==> config.mk <==
export PLATFORM = ihp-sg13g2
export DESIGN_NAME = pwm_cmd_ctrl
export DESIGN_NICKNAME = d
export VERILOG_FILES = /design/src/rtl/pwm_cmd_ctrl.sv
export SDC_FILE = /design/constraint.sdc
export NUM_CORES = 1
export LEC_CHECK = 0
export ABC_CLOCK_PERIOD_IN_PS = 1500
export BUFFER_PORTS_ARGS = -buffer_cell sg13g2_buf_2
export CORE_ASPECT_RATIO = 2
export CORE_UTILIZATION = 40
export CTS_BUF_LIST = sg13g2_buf_2 sg13g2_buf_4 sg13g2_buf_8
export DETAILED_ROUTE_END_ITERATION = 8
export GPL_TIMING_DRIVEN = 0
export HOLD_SLACK_MARGIN = 0.1
export REMOVE_ABC_BUFFERS = 1
export SYNTH_ARGS = -nofsm -noshare
export SYNTH_HDL_FRONTEND = slang
export SYNTH_SLANG_ARGS = --single-unit
==> constraint.sdc <==
create_clock -name clk_50mhz -period 1.5 [get_ports clk_50mhz]
set_input_delay 0.225 -clock clk_50mhz [delete_from_list [all_inputs] [get_ports clk_50mhz]]
set_output_delay 0.225 -clock clk_50mhz [all_outputs]
set_load 0.005 [all_outputs]
==> src/rtl/pwm_cmd_ctrl.sv <==
// ASCII command sequencer: pops bytes from the uart_rx FIFO, parses
// "<op><ch><hhhh>\n" lines and commits period/duty/enable to one PWM channel.
module pwm_cmd_ctrl #(
   parameter int unsigned NumChannels = 4,
   parameter int unsigned ValueWidth  = 16
) (
   input  logic                              clk_50mhz,
   input  logic                              rst_n,
   input  logic                              fifo_empty,
   input  logic [7:0]                        fifo_data,
   output logic                              fifo_read,
   output logic [NumChannels*ValueWidth-1:0] period,
   output logic [NumChannels*ValueWidth-1:0] duty,
   output logic [NumChannels-1:0]            ch_enable,
   output logic                              cmd_done,
   output logic                              cmd_err
);

   localparam int unsigned RegWidth = NumChannels * ValueWidth;
   localparam logic [7:0]  ChrLf    = 8'h0A;
   localparam logic [7:0]  ChrCr    = 8'h0D;
   localparam logic [7:0]  ChrP     = 8'h50;
   localparam logic [7:0]  ChrD     = 8'h44;
   localparam logic [7:0]  ChrE     = 8'h45;
   localparam logic [7:0]  ChrZero  = 8'h30;

   typedef enum logic [1:0] {S_IDLE, S_FETCH, S_WAIT, S_PARSE} state_t;
   typedef enum logic [2:0] {
      PH_OP, PH_CH, PH_H3, PH_H2, PH_H1, PH_H0, PH_TERM, PH_DISCARD
   } phase_t;
   typedef enum logic [1:0] {OPC_P, OPC_D, OPC_E} opc_t;

   state_t                 state_q, state_d;
   phase_t                 phase_q, phase_d;
   opc_t                   opc_q, opc_d;
   logic [3:0]             ch_q, ch_d;
   logic [ValueWidth-1:0]  stage_q, stage_d;
   logic [7:0]             byte_q, byte_d;
   logic [RegWidth-1:0]    period_d, duty_d;
   logic [NumChannels-1:0] enable_d;
   logic                   fifo_read_d, done_d, err_d;
   logic                   parse_err;
   logic [4:0]             hex;
   logic [7:0]             ch_off;

   // {valid, nibble} for an ASCII hex digit, case-insensitive
   function automatic logic [4:0] hex_decode(input logic [7:0] b);
      logic [4:0] r;
      r = '0;
      if (b >= 8'h30 && b <= 8'h39) begin
         r = {1'b1, b[3:0]};
      end else if ((b >= 8'h41 && b <= 8'h46) || (b >= 8'h61 && b <= 8'h66)) begin
         r = {1'b1, 4'(b[3:0] + 4'd9)};
      end
      return r;
   endfunction

   // Fetch FSM, parser and commit logic
   always_comb begin
      state_d     = state_q;
      phase_d     = phase_q;
      opc_d       = opc_q;
      ch_d        = ch_q;
      stage_d     = stage_q;
      byte_d      = byte_q;
      period_d    = period;
      duty_d      = duty;
      enable_d    = ch_enable;
      done_d      = 1'b0;
      err_d       = 1'b0;
      parse_err   = 1'b0;
      hex         = hex_decode(byte_q);
      ch_off      = byte_q - ChrZero;

      unique case (state_q)
         S_IDLE:  if (!fifo_empty) state_d = S_FETCH;
         S_FETCH: state_d = S_WAIT;
         S_WAIT: begin
            byte_d  = fifo_data;
            state_d = S_PARSE;
         end
         S_PARSE: begin
            state_d = S_IDLE;
            if (byte_q != ChrCr) begin
               unique case (phase_q)
                  PH_OP: begin
                     if (byte_q == ChrP) begin
                        opc_d = OPC_P; phase_d = PH_CH;
                     end else if (byte_q == ChrD) begin
                        opc_d = OPC_D; phase_d = PH_CH;
                     end else if (byte_q == ChrE) begin
                        opc_d = OPC_E; phase_d = PH_CH;
                     end else if (byte_q != ChrLf) begin
                        parse_err = 1'b1;
                     end
                  end
                  PH_CH: begin
                     if (ch_off < 8'(NumChannels)) begin
                        ch_d    = 4'(ch_off);
                        phase_d = PH_H3;
                     end else begin
                        parse_err = 1'b1;
                     end
                  end
                  PH_H3, PH_H2, PH_H1, PH_H0: begin
                     if (hex[4]) begin
                        stage_d = {stage_q[ValueWidth-5:0], hex[3:0]};
                        phase_d = phase_t'(phase_q + 3'd1);
                     end else begin
                        parse_err = 1'b1;
                     end
                  end
                  PH_TERM: begin
                     if (byte_q == ChrLf) begin
                        done_d  = 1'b1;
                        phase_d = PH_OP;
                        for (int unsigned c = 0; c < NumChannels; c++) begin
                           if (ch_q == 4'(c)) begin
                              if (opc_q == OPC_P) begin
                                 period_d[c*ValueWidth +: ValueWidth] = stage_q;
                              end else if (opc_q == OPC_D) begin
                                 duty_d[c*ValueWidth +: ValueWidth] = stage_q;
                              end else begin
                                 enable_d[c] = stage_q[0];
                              end
                           end
                        end
                     end else begin
                        parse_err = 1'b1;
                     end
                  end
                  PH_DISCARD: if (byte_q == ChrLf) phase_d = PH_OP;
               endcase
               // A rejected LF already ends the line, so no discard is needed
               if (parse_err) begin
                  err_d   = 1'b1;
                  stage_d = '0;
                  phase_d = (byte_q == ChrLf) ? PH_OP : PH_DISCARD;
               end
            end
         end
      endcase

      fifo_read_d = (state_d == S_FETCH);
   end

   always_ff @(posedge clk_50mhz or negedge rst_n) begin
      if (!rst_n) begin
         state_q   <= S_IDLE;
         phase_q   <= PH_OP;
         opc_q     <= OPC_P;
         ch_q      <= '0;
         stage_q   <= '0;
         byte_q    <= '0;
         period    <= {RegWidth{1'b1}};
         duty      <= '0;
         ch_enable <= '0;
         fifo_read <= 1'b0;
         cmd_done  <= 1'b0;
         cmd_err   <= 1'b0;
      end else begin
         state_q   <= state_d;
         phase_q   <= phase_d;
         opc_q     <= opc_d;
         ch_q      <= ch_d;
         stage_q   <= stage_d;
         byte_q    <= byte_d;
         period    <= period_d;
         duty      <= duty_d;
         ch_enable <= enable_d;
         fifo_read <= fifo_read_d;
         cmd_done  <= done_d;
         cmd_err   <= err_d;
      end
   end

endmodule

==> ihp-sg13g2_excerpts/config.mk <==
# Some lines of ihp-sg13g2/config.mk
# A value set with ?= is a default, which the design's own settings replace.
export DONT_USE_CELLS += \
sg13g2_lgcp_1 \
sg13g2_sighold \
sg13g2_slgcp_1 \
sg13g2_dfrbp_2
export IO_PLACER_V ?= Metal2
export IO_PLACER_H ?= Metal3
export CORE_MARGIN ?= 17.5
export PLACE_DENSITY ?= 0.65
export MIN_ROUTING_LAYER    ?= Metal2
export MAX_ROUTING_LAYER    ?= Metal5
==> ihp-sg13g2_excerpts/tech.lef <==
# Some lines of ihp-sg13g2/lef/sg13g2_tech.lef
LAYER Metal1
  TYPE ROUTING ;
  DIRECTION HORIZONTAL ;
  PITCH 0.42 ;
  WIDTH 0.16 ;
END Metal1
LAYER Metal2
  TYPE ROUTING ;
  DIRECTION VERTICAL ;
  PITCH 0.48 ;
  WIDTH 0.20 ;
END Metal2
LAYER Metal3
  TYPE ROUTING ;
  DIRECTION HORIZONTAL ;
  PITCH 0.42 ;
  WIDTH 0.20 ;
END Metal3
LAYER Metal4
  TYPE ROUTING ;
  DIRECTION VERTICAL ;
  PITCH 0.48 ;
  WIDTH 0.20 ;
END Metal4
LAYER Metal5
  TYPE ROUTING ;
  DIRECTION HORIZONTAL ;
  PITCH 0.42 ;
  WIDTH 0.20 ;
END Metal5
# Some lines of ihp-sg13g2/lef/sg13g2_stdcell.lef
SITE CoreSite
  CLASS CORE ;
  SIZE 0.48 BY 3.78 ;
END CoreSite
==> ihp-sg13g2_excerpts/setRC.tcl <==
# Some lines of ihp-sg13g2/setRC.tcl
# kohm/um and pF/um, for estimates until the routed wires are extracted.
set_layer_rc -layer Metal2 -resistance 2.53519E-03 -capacitance 1.69121E-04
set_layer_rc -layer Metal3 -resistance 1.54329E-03 -capacitance 1.82832E-04
set_layer_rc -layer Metal4 -resistance 6.31424E-04 -capacitance 1.66454E-04
set_layer_rc -layer Metal5 -resistance 6.84051E-04 -capacitance 8.57431E-05
set_wire_rc -signal -resistance 2.07259E-03 -capacitance 1.73072E-04
set_wire_rc -clock -resistance 2.48603E-03 -capacitance 1.44812E-04
==> ihp-sg13g2_excerpts/cells.lib <==
/* Parts of the Liberty data used for synthesis and timing (excerpt, values as in the source). It
   holds, for a selection of cell families, the type with the most instances after synthesis of the
   first run. It also covers part of the worst setup path after layout of the first run. Some of
   that path's arcs have their delay table, with only the index points near the path's slews and
   loads. Of an arc's conditions, only those that set its delay on the path are kept. The other
   tables are samples, cut to their first index points. Other cells, attributes and tables are
   omitted. */
/* ihp-sg13g2/lib/sg13g2_stdcell_typ_1p20V_25C.lib */
library (sg13g2_stdcell_typ_1p20V_25C) {
  delay_model : table_lookup;
  capacitive_load_unit (1,pf);
  leakage_power_unit : "1pW";
  time_unit : "1ns";
  voltage_unit : "1V";
  input_threshold_pct_fall : 50;
  input_threshold_pct_rise : 50;
  nom_temperature : 25;
  nom_voltage : 1.2;
  output_threshold_pct_fall : 50;
  output_threshold_pct_rise : 50;
  slew_lower_threshold_pct_fall : 20;
  slew_lower_threshold_pct_rise : 20;
  slew_upper_threshold_pct_fall : 80;
  slew_upper_threshold_pct_rise : 80;
  operating_conditions (sg13g2_stdcell_typ_1p20V_25C) {
    process : 1;
    temperature : 25;
    voltage : 1.2;
  }
  power_lut_template (POWER_7x7ds1) {
    variable_1 : input_transition_time;
    variable_2 : total_output_net_capacitance;
  }
  lu_table_template (TIMING_DELAY_7x7ds1) {
    variable_1 : input_net_transition;
    variable_2 : total_output_net_capacitance;
  }
  power_lut_template (passive_POWER_7x1ds1) {
    variable_1 : input_transition_time;
  }
  cell (sg13g2_a21oi_1) {
    area : 9.072;
    pin (Y) {
      direction : "output";
      function : "!((A1*A2)+B1)";
      max_capacitance : 0.3;
      timing () {
        related_pin : "B1";
        timing_sense : negative_unate;
        timing_type : combinational;
        when : "(A1 * !A2)";
        cell_rise (TIMING_DELAY_7x7ds1) {
          index_1 ("0.0186, 0.0966");
          index_2 ("0.001, 0.0234, 0.039");
          values ( \
            "0.0442518, 0.177882, 0.26846", \
            "0.0714742, 0.213119, 0.303945" \
          );
        }
      }
    }
    pin (A1) {
      direction : "input";
      capacitance : 0.00301392;
    }
    pin (A2) {
      direction : "input";
      capacitance : 0.00304949;
    }
    pin (B1) {
      direction : "input";
      capacitance : 0.00287829;
    }
  }
  cell (sg13g2_buf_8) {
    area : 23.5872;
    pin (X) {
      direction : "output";
      function : "A";
      max_capacitance : 2.4;
      timing () {
        related_pin : "A";
        timing_sense : positive_unate;
        timing_type : combinational;
        cell_rise (TIMING_DELAY_7x7ds1) {
          index_1 ("0.0186, 0.0966");
          index_2 ("0.001, 0.1872");
          values ( \
            "0.0558704, 0.128711", \
            "0.0936785, 0.167695" \
          );
        }
      }
    }
    pin (A) {
      direction : "input";
      capacitance : 0.00856578;
    }
  }
  cell (sg13g2_dfrbpq_1) {
    area : 48.9888;
    cell_leakage_power : 510.516;
    pin (Q) {
      direction : "output";
      function : "IQ";
      max_capacitance : 0.3;
    }
    pin (CLK) {
      direction : "input";
      capacitance : 0.00276968;
      internal_power () {
        rise_power (passive_POWER_7x1ds1) {
          index_1 ("0.0186, 0.0966");
          values ( \
            "0.0110468, 0.0106605" \
          );
        }
      }
    }
    pin (D) {
      direction : "input";
      capacitance : 0.00141962;
    }
    pin (RESET_B) {
      direction : "input";
      capacitance : 0.00508666;
    }
    ff (IQ,IQN) {
      clear : "RESET_B'";
      clocked_on : "CLK";
      next_state : "D";
    }
  }
  cell (sg13g2_dfrbpq_2) {
    area : 50.8032;
    pin (Q) {
      direction : "output";
      function : "IQ";
      max_capacitance : 0.6;
      timing () {
        related_pin : "CLK";
        timing_sense : non_unate;
        timing_type : rising_edge;
        cell_fall (TIMING_DELAY_7x7ds1) {
          index_1 ("0.0186, 0.0966");
          index_2 ("0.001, 0.0468");
          values ( \
            "0.166796, 0.229169", \
            "0.204373, 0.266674" \
          );
        }
      }
    }
    pin (CLK) {
      direction : "input";
      capacitance : 0.00277906;
    }
    pin (D) {
      direction : "input";
      capacitance : 0.00142328;
    }
    pin (RESET_B) {
      direction : "input";
      capacitance : 0.00513072;
    }
    ff (IQ,IQN) {
      clear : "RESET_B'";
      clocked_on : "CLK";
      next_state : "D";
    }
  }
  cell (sg13g2_inv_1) {
    area : 5.4432;
    cell_leakage_power : 63.0032;
    pin (Y) {
      direction : "output";
      function : "!(A)";
      max_capacitance : 0.3;
    }
    pin (A) {
      direction : "input";
      capacitance : 0.00286745;
    }
  }
  cell (sg13g2_mux2_1) {
    area : 18.144;
    cell_leakage_power : 246.339;
    pin (X) {
      direction : "output";
      function : "(!S*A0)+(S*A1)";
      max_capacitance : 0.3;
      internal_power () {
        related_pin : "S";
        rise_power (POWER_7x7ds1) {
          index_1 ("0.0186, 0.0966");
          index_2 ("0.001, 0.0234, 0.039");
          values ( \
            "0.00907677, 0.00945737, 0.00948487", \
            "0.00898543, 0.00934673, 0.00940513" \
          );
        }
      }
    }
    pin (A0) {
      direction : "input";
      capacitance : 0.00278055;
    }
    pin (A1) {
      direction : "input";
      capacitance : 0.00288461;
    }
    pin (S) {
      direction : "input";
      capacitance : 0.00505031;
    }
  }
  cell (sg13g2_nand2_1) {
    area : 7.2576;
    cell_leakage_power : 81.2456;
    pin (Y) {
      direction : "output";
      function : "!(A*B)";
      max_capacitance : 0.3;
    }
    pin (A) {
      direction : "input";
      capacitance : 0.00288593;
    }
    pin (B) {
      direction : "input";
      capacitance : 0.00297812;
    }
  }
  cell (sg13g2_nor2_2) {
    area : 10.8864;
    pin (Y) {
      direction : "output";
      function : "!(A+B)";
      max_capacitance : 0.3;
      timing () {
        related_pin : "B";
        timing_sense : negative_unate;
        timing_type : combinational;
        cell_fall (TIMING_DELAY_7x7ds1) {
          index_1 ("0.0186, 0.0966");
          index_2 ("0.001, 0.0234");
          values ( \
            "0.0197571, 0.0476104", \
            "0.0386333, 0.0870498" \
          );
        }
      }
    }
    pin (A) {
      direction : "input";
      capacitance : 0.00580332;
    }
    pin (B) {
      direction : "input";
      capacitance : 0.00560432;
    }
  }
  cell (sg13g2_or4_1) {
    area : 14.5152;
    pin (X) {
      direction : "output";
      function : "(A+B+C+D)";
      max_capacitance : 0.3;
      timing () {
        related_pin : "C";
        timing_sense : positive_unate;
        timing_type : combinational;
        cell_fall (TIMING_DELAY_7x7ds1) {
          index_1 ("0.0186, 0.0966");
          index_2 ("0.001, 0.0234");
          values ( \
            "0.166238, 0.252877", \
            "0.191865, 0.279143" \
          );
        }
      }
    }
    pin (A) {
      direction : "input";
      capacitance : 0.00258785;
    }
    pin (B) {
      direction : "input";
      capacitance : 0.00249715;
    }
    pin (C) {
      direction : "input";
      capacitance : 0.00246439;
    }
    pin (D) {
      direction : "input";
      capacitance : 0.00238229;
    }
  }
}
Word level (Yosys, flattened, before mapping)

Index checks and enable logic that the tools add are counted.

Word-level logic and storage cells: 123
Register bits after elaboration: 170
Input bits: 11

Order comparisons: 7
Equality and inequality tests: 25
Muxes and demuxes: 36
$add $sub $neg: 3
Bitwise logic cells: 2
Reductions and logical operators: 29

Operator list:

| kind                                                                              | count |
|---|---|
| 7-bit AND reduction                                                               | 8 |
| 16-bit two-way mux                                                                | 3 |
| 6-bit AND reduction                                                               | 5 |
| 8-bit by 7-bit == test with 1-bit output (second input constant)                  | 3 |
| 3-bit two-way mux                                                                 | 8 |
| 8-bit by 7-bit >= comparator with 1-bit output (second input constant)            | 2 |
| 8-bit by 7-bit less-or-equal comparator with 1-bit output (second input constant) | 2 |
| 1-bit two-way mux                                                                 | 16 |
| 8-bit by 4-bit inequality test with 1-bit output (second input constant)          | 2 |
| 3-bit == test (second input constant)                                             | 4 |
| 3-bit case mux with 4 select lines                                                | 1 |
| 4-bit AND reduction                                                               | 3 |
| 5-bit two-way mux                                                                 | 2 |
| 4-bit by 2-bit == test with 1-bit output (second input constant)                  | 2 |
| 8-bit by 4-bit == test with 1-bit output (second input constant)                  | 1 |
| 8-bit by 6-bit >= comparator with 1-bit output (second input constant)            | 1 |
| 8-bit by 6-bit less-or-equal comparator with 1-bit output (second input constant) | 1 |
| 8-bit by 3-bit < comparator with 1-bit output (second input constant)             | 1 |
| 2-bit two-way mux                                                                 | 4 |
| 2-bit case mux with 4 select lines                                                | 1 |
| 8-bit by 6-bit subtractor with 8-bit output (second input constant)               | 1 |
| 2-bit by 1-bit == test with 1-bit output (second input constant)                  | 3 |
| 3-bit by 2-bit == test with 1-bit output (second input constant)                  | 2 |
| 3-bit inequality test (second input constant)                                     | 2 |
| other kinds (18)                                                                  | 24 |

Logic depth before layout (Yosys ltp)

Gate-level depths: netlist of the first run.

Depth after elaboration: 12
Mapped depth: 10
Mapped depth without buffers: 6

Worst setup path before layout of the first run

OpenSTA, ideal clock, no wires.

Path kind: register to register
Start: reg byte_q[1]
End: reg period[58]
Stages on the path, launching flop included: 11
Setup time: 0.120 ns
Path slack: 0.046 ns
Arrival time: 1.334 ns
Period minus slack after synthesis: 1.454 ns
Path through: dfrbpq_1 buf_16 nor2b_2 nand4_1 buf_4 or4_1 buf_4 nor4_2 buf_8 nor2_2 a21oi_2

Cells in the longest elaborated chain, start to end: 2
Elaborated cells on any way between the ends: 3
Classes of those cells: eq/ne: 2; reduce/logical: 1

Ends and longest elaborated chain:

| what                                                                                                                | RTL line | text |
|---|---|---|
| start: declaration                                                                                                  | 38       | `logic [7:0] byte_q, byte_d;` |
| start signal: assignment                                                                                            | 167      | `byte_q <= byte_d;` |
| 8-bit by 4-bit inequality test with 1-bit output / 8-bit by 4-bit == test with 1-bit output (equally long branches) | 84, 114  |  |
| 6-bit AND reduction (no source line) (*)                                                                            | -        |  |
| end signal: assignment                                                                                              | 155      | `period <= {RegWidth{1'b1}};` |
| end signal: assignment                                                                                              | 168      | `period <= period_d;` |
| end: declaration                                                                                                    | 12       | `output logic [NumChannels*ValueWidth-1:0] period,` |

Every way passes the cells marked *; elsewhere a longest branch is shown, timed or not.
A chain may end at the register's enable or synchronous reset.

Worst setup path in the final report of the first run

Start: reg byte_q[0]
End: reg period[23]

Same word-level chain as after synthesis.

The excerpt's cells in the synthesized netlist of the first run

Cells by type:

| cell                          | count | area (sq um) |
|---|---|---|
| dfrbpq_1                      | 170   | 8328.1 |
| mux2_1                        | 92    | 1669.2 |
| inv_1                         | 73    | 397.4 |
| nand2_1                       | 52    | 377.4 |
| a21oi_1                       | 32    | 290.3 |
| buf_8                         | 4     | 94.3 |
| nor2_2                        | 3     | 32.7 |
| or4_1                         | 1     | 14.5 |
| types not in the excerpt (23) | 220   | 2102.8 |
| total                         | 647   | 13306.7 |

Worst setup path after layout of the first run, arc by arc

With extracted wires. A load is pins plus wire; the timer also models wire resistance, so a delay can differ from the table's value at that load.

Path kind: register to register
Clock arrival at the launching flip-flop: 0.3039 ns

Arc by arc:

| cell     | timing arc | edges      | wire delay to the input (ns) | input transition (ns) | output load (pF) | cell delay (ns) |
|---|---|---|---|---|---|---|
| dfrbpq_2 | CLK->Q     | rise->fall | 0.0000                       | 0.0284                | 0.0186           | 0.1954 |
| buf_8    | A->X       | fall->fall | 0.0004                       | 0.0413                | 0.0148           | 0.0787 |
| nor2_2   | B->Y       | fall->rise | 0.0002                       | 0.0218                | 0.0054           | 0.0455 |
| nand4_1  | B->Y       | rise->fall | 0.0000                       | 0.0438                | 0.0102           | 0.1531 |
| buf_2    | A->X       | fall->fall | 0.0002                       | 0.1454                | 0.0299           | 0.1527 |
| or4_1    | C->X       | fall->fall | 0.0002                       | 0.0603                | 0.0217           | 0.2599 |
| nor4_2   | D->Y       | fall->rise | 0.0004                       | 0.1066                | 0.0070           | 0.1254 |
| buf_2    | A->X       | rise->rise | 0.0001                       | 0.1262                | 0.0227           | 0.1367 |
| buf_8    | A->X       | rise->rise | 0.0003                       | 0.0587                | 0.0404           | 0.0905 |
| buf_16   | A->X       | rise->rise | 0.0008                       | 0.0338                | 0.0555           | 0.0739 |
| nor2_2   | B->Y       | rise->fall | 0.0012                       | 0.0276                | 0.0035           | 0.0253 |
| a21oi_1  | B1->Y      | fall->rise | 0.0000                       | 0.0267                | 0.0066           | 0.0805 |

Arrival time: 1.7253 ns
Required time: 1.6755 ns
Path slack: -0.0498 ns

==> impl_summary.log, run 1 <==
[metrics] cells along the critical path: buf_8 > nor2_2 > nand4_1 > buf_2 > or4_1 > nor4_2 > buf_2 > buf_8 > buf_16 > nor2_2 > a21oi_1
[metrics] library cell used as clock root buffer: buf_8
[metrics] number of pins with negative max-slew slack in the final report: 0
[metrics] total overflow reported by the global router: 0
[metrics] portion of the clock cycle consumed by the worst path in the final layout: 103%
[metrics] type of the setup path with the least slack: reg2reg
[metrics] first-pass GRT wire length: around 45000 um
[metrics] synthesized flop and latch total: 170
[metrics] fmax: around 650 MHz
[metrics] placement-stage worst setup slack: -971 ps
[metrics] Metal2 layer wirelength in the final routing: ~17000 um
[metrics] worst skew pair latency: roughly 310 ps
[metrics] worst endpoint data arrival time: 1730 ps
[metrics] area of the mapped netlist: ~13000 sq um
[metrics] Pre-antenna DRT Iters: 4
[metrics] Antenna Diode Count: 0
[metrics] Cell Pwr Density: 619 nW/um^2
[metrics] final period demand of the worst path: ~1500 ps
[metrics] data required time of the worst path: around 1700 ps
[metrics] failing checks: fanout limit, setup timing
[metrics] master of the slowest instance on the critical path: or4_1
[metrics] number of sinks on the clock net: 170
[metrics] initial antenna violation count: 0
[metrics] placeable core region: roughly 33000 sq um
[metrics] post-synthesis instance total: between 600 and 700
[metrics] well tap count: 0
[metrics] worst-path fanout max: 8
[metrics] buffer depth of the longest clock path: 3
[metrics] largest net degree at the start of global routing: 17
[metrics] Metal3 wire length: 12900 um
[metrics] relative max-transition margin: 86.5%
[metrics] starting density of the core: 40.8%
[metrics] count of antenna-violating nets left after detailed routing: 0
[metrics] vias in the first global route: between 5000 and 6000
[metrics] dpl cell area: ~15000 sq um
[metrics] height of the chip: around 290 um
[metrics] clock tree from TritonCTS: built
[metrics] Setup Skew: around 13 ps
[metrics] Least-Margin Pin Slew: around 340 ps
[metrics] unrepaired setup endpoints after global routing: yes
[metrics] endpoints failing setup: 21
[metrics] final routed wire length divided by cell count: between 30 and 40 um
[metrics] sequential share of the synthesized area: 62.6%
[metrics] buffer and inverter count on the worst path: 5
[metrics] dominant register cell in the synthesized netlist: dfrbpq_1
[metrics] maxcap violations: 0
[metrics] Total Wirelength: between 30000 and 40000 um
[metrics] post-detailed-placement half-perimeter wirelength: 22600 um
[metrics] area added between synthesis and finish: 35.8%
[metrics] Avg Synthesized Cell Area: about 20 sq um
[metrics] die area: around 48000 sq um
[metrics] pins over their fanout limit: 1
[metrics] Peak VDD IR: ~6000 uV
[metrics] net count reported at finish: slightly below 1000
[metrics] total CTS buffers: a little under 50
[metrics] sort of element at the end of the critical path: flop
[metrics] Port Buf Inserts: approximately 150
[metrics] cell type with the highest aggregate area in the netlist: dfrbpq_1
[metrics] Largest stage delay, worst path: about 260 ps
[metrics] Lkg Pwr: between 1 and 1.5 uW
[metrics] violation count after the first detailed-routing iteration: 276
[metrics] most area-consuming cells after synthesis: dfrbpq_1, mux2_1, o21ai_1
[metrics] worst hold path class: in2async
[metrics] final design instance area without fill: 18100 sq um
[metrics] fraction of final layout cells with drive strength greater than 1: 34.7%
[metrics] WL Metal4: ~830 um
[metrics] GP Congestion: 0.503
[metrics] total via count after detailed routing: around 5700
[metrics] run status: finished, violations left
[metrics] Crit path max-delay family: simple AND/OR/NAND/NOR gates
[metrics] share of the synthesized area in the top cell type: approximately 63%
[metrics] highest routing layer actually used: Metal4
[metrics] post-synth cell types: 31
[metrics] number of H-tree branching levels: 5
[metrics] horizontal extent of the die: between 150 and 200 um
[metrics] routed via count divided by cell count: around 5.9
[metrics] final setup slack of the worst path: -49.8 ps
[metrics] number of synthesis warnings: 1
[metrics] number of remaining DRC errors: 0
[metrics] number of failing hold endpoints at the final stage: 0
[metrics] type of origin of the critical path: flop
[metrics] number of I/O pins: 146
[metrics] gr usage total: approximately 8.6%
[metrics] Rows: 67
[metrics] CTS clk-pin slew, worst paths: approximately 30 ps
[metrics] total power of the final layout: between 10000 and 15000 uW
[sequential cells by signal, indices dropped and copies added (netlist names)]
register / count
byte_q: 8
ch_enable: 4
ch_q: 4
cmd_done: 1
cmd_err: 1
duty: 64
fifo_read: 1
opc_q: 2
period: 64
phase_q: 3
stage_q: 16
state_q: 2
[metrics by stage]
| stage | hold WS, ps | instances | util, % | TNS (ps) |
|---|---|---|---|---|
| finish | 270 | 963 | 55.5 | -370 |
| global route | 263 | 963 | 55.5 | -11610 |
| CTS | 104 | 939 | 51.6 | -2.34 |
| detailed placement | 266 | 825 | 45.0 | -85670 |
| global placement | 264 | 739 | 43.1 | -348490 |
| floorplan | 255 | 594 | - | -57530 |
[logic make-up (layout without fill, tap and decap cells)]
group / count (synthesis) / after routing / share of synthesized area (%)
simple gates: 170 / 170 / 11.2
compound gates: 87 / 87 / 6.18
mux: 92 / 92 / 12.5
buf+inv: 126 / 442 / 7.32
xor+xnor: 2 / 2 / 0.218
flops: 170 / 170 / 62.6
[area by class of cell]
| type | count | area, sq um |
|---|---|---|
| Inverter | 73 | 397 |
| Clock inverter | 10 | 54.4 |
| Timing Repair Buffer | 310 | 3870 |
| Sequential cell | 170 | 8340 |
| Clock buffer | 49 | 1160 |
| Multi-Input combinational cell | 351 | 4250 |
| Fill cell | 1705 | 14500 |
[worst register-to-register path, stage delays in order, from the launching register on]
cell,delay [ps]
dfrbpq_2,200
buf_8,80
nor2_2,50
nand4_1,150
buf_2,150
or4_1,260
nor4_2,130
buf_2,140
buf_8,90
buf_16,70
nor2_2,30
a21oi_1,80
[Yosys cell counts, drive strengths merged, types with 7 or more instances]
cell    count
a21oi      35
dfrbpq    170
and2       21
mux2       92
nor2       42
nand4      15
nor2b       9
buf        53
nor3        7
inv        73
o21ai      46
nand3       8
nand2      53
[cell usage in the layout (no fill, tap or decap), drive strengths merged]
| master | synthesis | layout |
|---|---|---|
| nand2b | 2 | 2 |
| nand2 | 53 | 53 |
| a22oi | 3 | 3 |
| or4 | 1 | 1 |
| or2 | 3 | 3 |
| nor3 | 7 | 7 |
| xor2 | 2 | 2 |
| inv | 73 | 83 |
| and4 | 2 | 2 |
| o21ai | 46 | 46 |
| nand3 | 8 | 8 |
| and3 | 2 | 2 |
| nor4 | 3 | 3 |
| a21o | 3 | 3 |
| dfrbpq | 170 | 170 |
| mux2 | 92 | 92 |
| a21oi | 35 | 35 |
| nor2 | 42 | 42 |
| and2 | 21 | 21 |
| or3 | 2 | 2 |
| nand4 | 15 | 15 |
| dlygate4sd3 | 0 | 9 |
| buf | 53 | 350 |
| nor2b | 9 | 9 |
[power by group]
part	switching, uW	internal, uW
Combinational	479	411
Sequential	116	6380
Clock	1380	2410
Total	1980	9200
[path summary, 6_finish.rpt]
check	start	end	slack, ps	cells after the start
worst max-delay path	byte_q[0]	period[23]	-50	11
worst min-delay path	rst_n	period[59]	270	2
worst max register to register	byte_q[0]	period[23]	-50	11
worst min register to register	ch_q[3]	ch_q[3]	270	1
max in group asynchronous	rst_n	ch_q[1]	440	5
min in group clk_50mhz	ch_q[3]	ch_q[3]	270	1
[metal layers]
layer / global-route usage, % / vias up
Metal5: 0 / -
Metal4: 0.343 / 0
Metal3: 12.8 / 112
Metal2: 22.0 / 2658
Metal1: - / 2893
[what timing repair did]
action,CTS,global route
pin swaps,21,28
resized for setup,83,122
setup buffers,51,30
hold endpoints to repair,9,1
hold buffers,8,1
setup endpoints to repair,150,150
No activity file was read; power rests on OpenSTA's default activity.
==> run 2, diff against run 1 <==
--- a/config.mk
+++ b/config.mk
@@ -7,12 +7,15 @@
 export LEC_CHECK = 0
 export ABC_CLOCK_PERIOD_IN_PS = 1500
 export BUFFER_PORTS_ARGS = -buffer_cell sg13g2_buf_2
+export CELL_PAD_IN_SITES_DETAIL_PLACEMENT = 1
+export CELL_PAD_IN_SITES_GLOBAL_PLACEMENT = 1
 export CORE_ASPECT_RATIO = 2
 export CORE_UTILIZATION = 40
 export CTS_BUF_LIST = sg13g2_buf_2 sg13g2_buf_4 sg13g2_buf_8
 export DETAILED_ROUTE_END_ITERATION = 8
 export GPL_TIMING_DRIVEN = 0
 export HOLD_SLACK_MARGIN = 0.1
+export PLACE_DENSITY_LB_ADDON = 0.1
 export REMOVE_ABC_BUFFERS = 1
 export SYNTH_ARGS = -nofsm -noshare
 export SYNTH_HDL_FRONTEND = slang
==> run 2 against run 1 <==
Effect of this change:
- the run still ends with fanout limit, setup timing unresolved
- clock-buffer cell count is the same
- worst setup slack lost 130 ps
- sequential power is essentially flat
- clock power shrank 1%
==> impl_summary.log, run 2 (synthesis gave the netlist of run 1 again) <==
[metrics] type of origin of the critical path: flop
[metrics] cells along the critical path: buf_8 > nor2b_2 > nand4_1 > buf_2 > or4_1 > buf_2 > nor4_2 > buf_4 > buf_16 > nor2_2 > a21oi_2
[metrics] maxcap violations: 0
[metrics] WL Metal4: roughly 800 um
[metrics] fmax: 596 MHz
[metrics] total overflow reported by the global router: 0
[metrics] final period demand of the worst path: between 1500 and 2000 ps
[metrics] net count reported at finish: between 900 and 1000
[metrics] portion of the clock cycle consumed by the worst path in the final layout: 112%
[metrics] CTS clk-pin slew, worst paths: 30 ps
[metrics] worst-path fanout max: 7
[metrics] number of sinks on the clock net: 170
[metrics] initial antenna violation count: 0
[metrics] Largest stage delay, worst path: approximately 210 ps
[metrics] master of the slowest instance on the critical path: or4_1
[metrics] pins over their fanout limit: 1
[metrics] area added between synthesis and finish: 35.4%
[metrics] Metal2 layer wirelength in the final routing: between 15000 and 20000 um
[metrics] Total Wirelength: between 30000 and 40000 um
[metrics] worst hold path class: reg2reg
[metrics] worst hold stages: 1
[metrics] vias in the first global route: 6215
[metrics] Lkg Pwr: 0.964 uW
[metrics] depth of the most critical reg-to-reg path: 11
[metrics] first-pass GRT wire length: between 40000 and 50000 um
[metrics] critical path startpoint: byte_q[1]
[metrics] data required time of the worst path: about 1700 ps
[metrics] count of antenna-violating nets left after detailed routing: 0
[metrics] Pre-antenna DRT Iters: 4
[metrics] Setup Skew: 7.21 ps
[metrics] number of I/O pins: between 100 and 150
[metrics] total stage count of the critical path: 11
[metrics] clock tree from TritonCTS: built
[metrics] total CTS buffers: a little under 50
[metrics] run status: finished, violations left
[metrics] final setup slack of the worst path: -178 ps
[metrics] GP Congestion: between 0.5 and 0.6
[metrics] total power of the final layout: ~11000 uW
[metrics] number of failing hold endpoints at the final stage: 0
[metrics] placeable core region: between 30000 and 40000 sq um
[metrics] Antenna Diode Count: 0
[metrics] buffer depth of the longest clock path: 3
[metrics] Metal3 wire length: about 14000 um
[metrics] largest net degree at the start of global routing: 17
[metrics] routed via count divided by cell count: roughly 6.0
[metrics] Peak VDD IR: 6090 uV
[metrics] final routed wire length divided by cell count: 34.1 um
[metrics] sort of element at the end of the critical path: flop
[metrics] relative max-transition margin: roughly nine tenths
[metrics] start point of the worst min-delay path: ch_q[3]
[metrics] number of H-tree branching levels: 5
[metrics] Crit path max-delay family: simple AND/OR/NAND/NOR gates
[metrics] failing checks: fanout limit, setup timing
[metrics] Crit Reg-Reg Startpoint: byte_q[1]
[metrics] well tap count: 0
[metrics] type of the setup path with the least slack: reg2reg
[metrics] Least-Margin Pin Slew: ~270 ps
[metrics] worst slack on hold paths: 272 ps
[metrics] highest-count cells in the layout ignoring fill and taps: dfrbpq_1, buf_2, mux2_1
[metrics] endpoints failing setup: approximately 150
[metrics] total via count after detailed routing: 5772
[metrics] post-detailed-placement half-perimeter wirelength: 23600 um
[metrics] fraction of final layout cells with drive strength greater than 1: 35.3%
[metrics] horizontal extent of the die: approximately 160 um
[metrics] Port Buf Inserts: between 100 and 150
[metrics] worst skew pair latency: slightly above 300 ps
[metrics] buffer and inverter count on the worst path: 5
[metrics] unrepaired setup endpoints after global routing: yes
[metrics] starting density of the core: 40.8%
[metrics] number of remaining DRC errors: 0
[metrics] most used cell, CP: buf_2
[metrics] height of the chip: 293 um
[metrics] gr usage total: 9.33%
[metrics] Rows: 67
[metrics] Cell Pwr Density: around 620 nW/um^2
[metrics] registers with the most flip-flops: duty (64), period (64), stage_q (16)
[metrics] worst endpoint data arrival time: between 1500 and 2000 ps
[metrics] die area: approximately 48000 sq um
[metrics] number of pins with negative max-slew slack in the final report: 0
[metrics] library cell used as clock root buffer: buf_8
[metrics] violation count after the first detailed-routing iteration: 300
==> run 2: cell count changes in the layout (fill, tap and decap cells not counted), sizes merged <==
cell,delta
buf,+5
==> run 2: cell type report <==
type	count	area [sq um]
Fill cell	2018	14600
Sequential cell	170	8340
Multi-Input combinational cell	351	4270
Timing Repair Buffer	315	3800
Clock buffer	49	1160
Inverter	73	397
Clock inverter	10	54.4
==> run 2: worst paths after layout <==
kind / slack [ps] / endpoint
max in group asynchronous: 390 / duty[30]
worst max-delay path: -180 / period[58]
worst min register to register: 270 / ch_q[3]
worst min-delay path: 270 / ch_q[3]
min in group asynchronous: 460 / stage_q[2]
worst max register to register: -180 / period[58]
==> run 2: through the flow <==
step / setup WS (ps) / area (sq um) / TNS, ps / instances / util [%]
after floorplan: -636 / 12700 / -57530 / 594 / -
after global placement: -1860 / 14000 / -352220 / 739 / 43.1
after detailed placement: -1270 / 14700 / -127120 / 829 / 45.1
after CTS: -134 / 17700 / -8650 / 961 / 54.2
after global routing: -260 / 18000 / -25300 / 968 / 55.3
final: -178 / 18000 / -12910 / 968 / 55.3
==> run 2: what timing repair did <==
item,4_1_cts,5_1_grt
endpoints found under the hold margin,10,0
pin swaps,30,15
hold buffers,9,0
endpoints found under the setup margin,152,153
resized for setup,162,57
setup buffers,77,17
==> run 2: report_power, final <==
group	switching [uW]	internal (uW)	total [uW]
logic	495	429	923
registers	122	6380	6500
clock network	1350	2410	3760
total	1970	9210	11200
==> run 2: worst reg2reg max path, stage delays in order, from the launching register on <==
cell	delay (ps)
dfrbpq_2	190
buf_8	70
nor2b_2	100
nand4_1	160
buf_2	150
or4_1	210
buf_2	110
nor4_2	180
buf_4	190
buf_16	90
nor2_2	30
a21oi_2	60
==> run 2: per-layer routing <==
metal / up-vias / share of wire, % / global-route usage [%]
Metal4: 0 / 2.4 / 0.250
Metal3: 98 / 41 / 13.8
Metal5: - / 0 / 0
Metal2: 2777 / 56 / 24.3
Metal1: 2897 / - / -
==> run 3, diff against run 2 <==
--- a/config.mk
+++ b/config.mk
@@ -5,6 +5,7 @@
 export SDC_FILE = /design/constraint.sdc
 export NUM_CORES = 1
 export LEC_CHECK = 0
+export ABC_AREA = 1
 export ABC_CLOCK_PERIOD_IN_PS = 1500
 export BUFFER_PORTS_ARGS = -buffer_cell sg13g2_buf_2
 export CELL_PAD_IN_SITES_DETAIL_PLACEMENT = 1
@@ -12,6 +13,7 @@
 export CORE_ASPECT_RATIO = 2
 export CORE_UTILIZATION = 40
 export CTS_BUF_LIST = sg13g2_buf_2 sg13g2_buf_4 sg13g2_buf_8
+export CTS_CLUSTER_SIZE = 7
 export DETAILED_ROUTE_END_ITERATION = 8
 export GPL_TIMING_DRIVEN = 0
 export HOLD_SLACK_MARGIN = 0.1
==> run 3 against run 2 <==
Effect of this change:
- the flow still finishes with violations (fanout limit, setup timing)
- sequential power up 3.2%
- flip-flop and latch count unchanged
- synthesized cell count up 21%
- worst setup slack improved by 130 ps
- largest cell class unchanged
==> impl_summary.log, run 3 <==
[metrics] run status: finished, violations left
[metrics] failing checks: fanout limit, setup timing
[metrics] Setup Skew: between 8 and 9 ps
[metrics] total CTS buffers: about 50
[metrics] type of origin of the critical path: flop
[metrics] Cell Pwr Density: roughly 670 nW/um^2
[metrics] area of the mapped netlist: ~14000 sq um
[metrics] registers with the most flip-flops: duty (64), period (64), stage_q (16)
[metrics] clock tree from TritonCTS: built
[metrics] post-synth cell types: 30
[metrics] sort of element at the end of the critical path: flop
[metrics] Lkg Pwr: between 0.9 and 1 uW
[metrics] placeable core region: ~33000 sq um
[metrics] initial antenna violation count: 0
[metrics] endpoints failing setup: 16
[metrics] first-pass GRT wire length: between 40000 and 50000 um
[metrics] Crit path max-delay family: simple AND/OR/NAND/NOR gates
[metrics] data required time of the worst path: 1680 ps
[metrics] final routed wire length divided by cell count: around 30 um
[metrics] worst skew pair latency: about 310 ps
[metrics] worst-path fanout max: 6
[metrics] buffer depth of the longest clock path: 3
[metrics] highest-count cells in the layout ignoring fill and taps: dfrbpq_1, buf_2, nand2_1
[metrics] number of pins with negative max-slew slack in the final report: 0
[metrics] master of the slowest instance on the critical path: dfrbpq_2
[metrics] number of synthesis warnings: 1
[metrics] buffer and inverter count on the worst path: 5
[metrics] synthesized flop and latch total: 170
[metrics] total overflow reported by the global router: 0
[metrics] starting density of the core: 40.7%
[metrics] CTS clk-pin slew, worst paths: around 30 ps
[metrics] vias in the first global route: 6599
[metrics] GR Metal3 Demand/Resource: a little over an eighth
[metrics] worst endpoint data arrival time: 1730 ps
[metrics] net count reported at finish: between 1000 and 1500
[metrics] Pre-antenna DRT Iters: 4
[metrics] fraction of final layout cells with drive strength greater than 1: between 30% and 40%
[metrics] Port Buf Inserts: roughly 150
[metrics] final setup slack of the worst path: -45.4 ps
[metrics] share of the synthesized area in the top cell type: approximately three fifths
[metrics] Rows: a little under 70
[metrics] post-detailed-placement half-perimeter wirelength: between 20000 and 25000 um
[metrics] Peak VDD IR: 30300 uV
[metrics] layer with the highest usage after global routing: Metal2
[metrics] number of remaining DRC errors: 0
[metrics] type of the setup path with the least slack: reg2reg
[metrics] final period demand of the worst path: approximately 1500 ps
[metrics] top post-synthesis cells by count: dfrbpq_1, nand2_1, o21ai_1, inv_1, nand2_2
[metrics] height of the chip: 296 um
[metrics] number of sinks on the clock net: 170
[metrics] Metal4 demand-to-capacity share in global routing: 0%
[metrics] largest net degree at the start of global routing: 17
[metrics] cells along the critical path: inv_8 > nor3_2 > nand3_1 > nand2b_2 > nor3_2 > buf_1 > nand2_2 > buf_8 > buf_16 > buf_1 > o21ai_1
[metrics] number of failing hold endpoints at the final stage: 0
[metrics] well tap count: 0
[metrics] most area-consuming cells after synthesis: dfrbpq_1, o21ai_1, nand2_1
[metrics] portion of the clock cycle consumed by the worst path in the final layout: 103%
[metrics] routed via count divided by cell count: 5.77
[metrics] die area: just under 50000 sq um
[metrics] unrepaired setup endpoints after global routing: yes
[metrics] placement-stage worst setup slack: -756 ps
[metrics] dominant register cell in the synthesized netlist: dfrbpq_1
[metrics] post-synthesis instance total: slightly below 800
[metrics] sequential share of the synthesized area: about three fifths
[metrics] number of H-tree branching levels: 5
[metrics] Antenna Diode Count: 0
[metrics] most common library cell in the layout ignoring fill and taps: dfrbpq_1
[metrics] worst hold path class: reg2reg
[metrics] grt Metal2 use: around 22%
[metrics] count of antenna-violating nets left after detailed routing: 0
[metrics] violation count after the first detailed-routing iteration: around 280
[metrics] Avg Synthesized Cell Area: ~17 sq um
[metrics] cell type with the highest aggregate area in the netlist: dfrbpq_1
[metrics] maxcap violations: 0
[metrics] fmax: around 650 MHz
[metrics] fin util: approximately 54%
[metrics] Total Wirelength: ~33000 um
[metrics] library cell used as clock root buffer: buf_8
[metrics] number of I/O pins: 146
[metrics] area added between synthesis and finish: 33.7%
[metrics] horizontal extent of the die: roughly 170 um
[metrics] GP Congestion: approximately 0.5
[metrics] relative max-transition margin: approximately nine tenths
[metrics] total via count after detailed routing: 6300
[metrics] pins over their fanout limit: 1
[metrics] Largest stage delay, worst path: 250 ps
[metrics] most common cell in the synthesized netlist: dfrbpq_1
[metrics] Least-Margin Pin Slew: between 200 and 300 ps
[metrics] gr usage total: 8.82%
[run 3: cell types whose count changed after synthesis, moves of 29 or more]
cell and change:
inv_1 +29, o21ai_1 +91, mux2_1 -91, nand2_1 +110, nand2_2 +66
[run 3: per-stage QoR]
stage / instance area [sq um] / setup TNS [ps] / hold slack, ps / std cells / total power [uW]
2_1_floorplan: 12900 / -3300 / 268 / 733 / 7390
3_3_place_gp: 14200 / -236210 / 276 / 878 / 7790
3_5_place_dp: 14800 / -49800 / 281 / 957 / 7910
4_1_cts: 16800 / 0 / 102 / 1053 / 12000
5_1_grt: 18200 / -5920 / 299 / 1091 / 12600
6_report: 18200 / -284 / 285 / 1091 / 12100
[run 3: worst min-delay path: stages (launching register included)]
cell and delay (ps):
dfrbpq_1 180, nand2_2 40, o21ai_1 30
[run 3: kinds of logic (layout without fill, tap and decap cells)]
| family | after synthesis | in the layout | share of synthesized area, % |
|---|---|---|---|
| DFF | 170 | 170 | 61.2 |
| muxes | 1 | 1 | 0.133 |
| and+or+nand+nor | 305 | 305 | 19.1 |
| xor gates and xnor gates | 1 | 1 | 0.107 |
| AOI/OAI and AO/OA | 152 | 152 | 10.2 |
| buffers and inverters | 151 | 462 | 9.27 |
[run 3: power breakdown]
part	internal [uW]	switching, uW	total (uW)
logic	639	1020	1650
registers	6500	212	6710
clock network	2410	1370	3780
[run 3: routing by layer]
| layer | vias up | wire length [um] |
|---|---|---|
| Metal5 | - | 3 |
| Metal4 | 2 | 623 |
| Metal3 | 60 | 14000 |
| Metal2 | 3028 | 18500 |
| Metal1 | 3210 | - |
[run 3: area by class of cell]
class | count | area [sq um]
Clock buffer | 49 | 1160
Inverter | 104 | 595
Timing Repair Buffer | 299 | 3930
Multi-Input combinational cell | 459 | 4120
Clock inverter | 10 | 54.4
Sequential cell | 170 | 8340
Fill cell | 2202 | 15200
[run 3: what timing repair did]
action	CTS	global route
resized for setup	95	121
hold buffers	8	1
pin swaps	8	14
setup endpoints to repair	147	122
endpoints found under the hold margin	9	1
setup buffers	31	41
[run 3: final timing paths]
check	startpoint	cells after the start	end	slack (ps)
worst min-delay path	period[3]	2	period[3]	290
max in group asynchronous	rst_n	4	duty[34]	650
min in group asynchronous	rst_n	3	period[62]	470
worst max-delay path	byte_q[1]	11	period[23]	-50
worst min register to register	period[3]	2	period[3]	290
worst max register to register	byte_q[1]	11	period[23]	-50
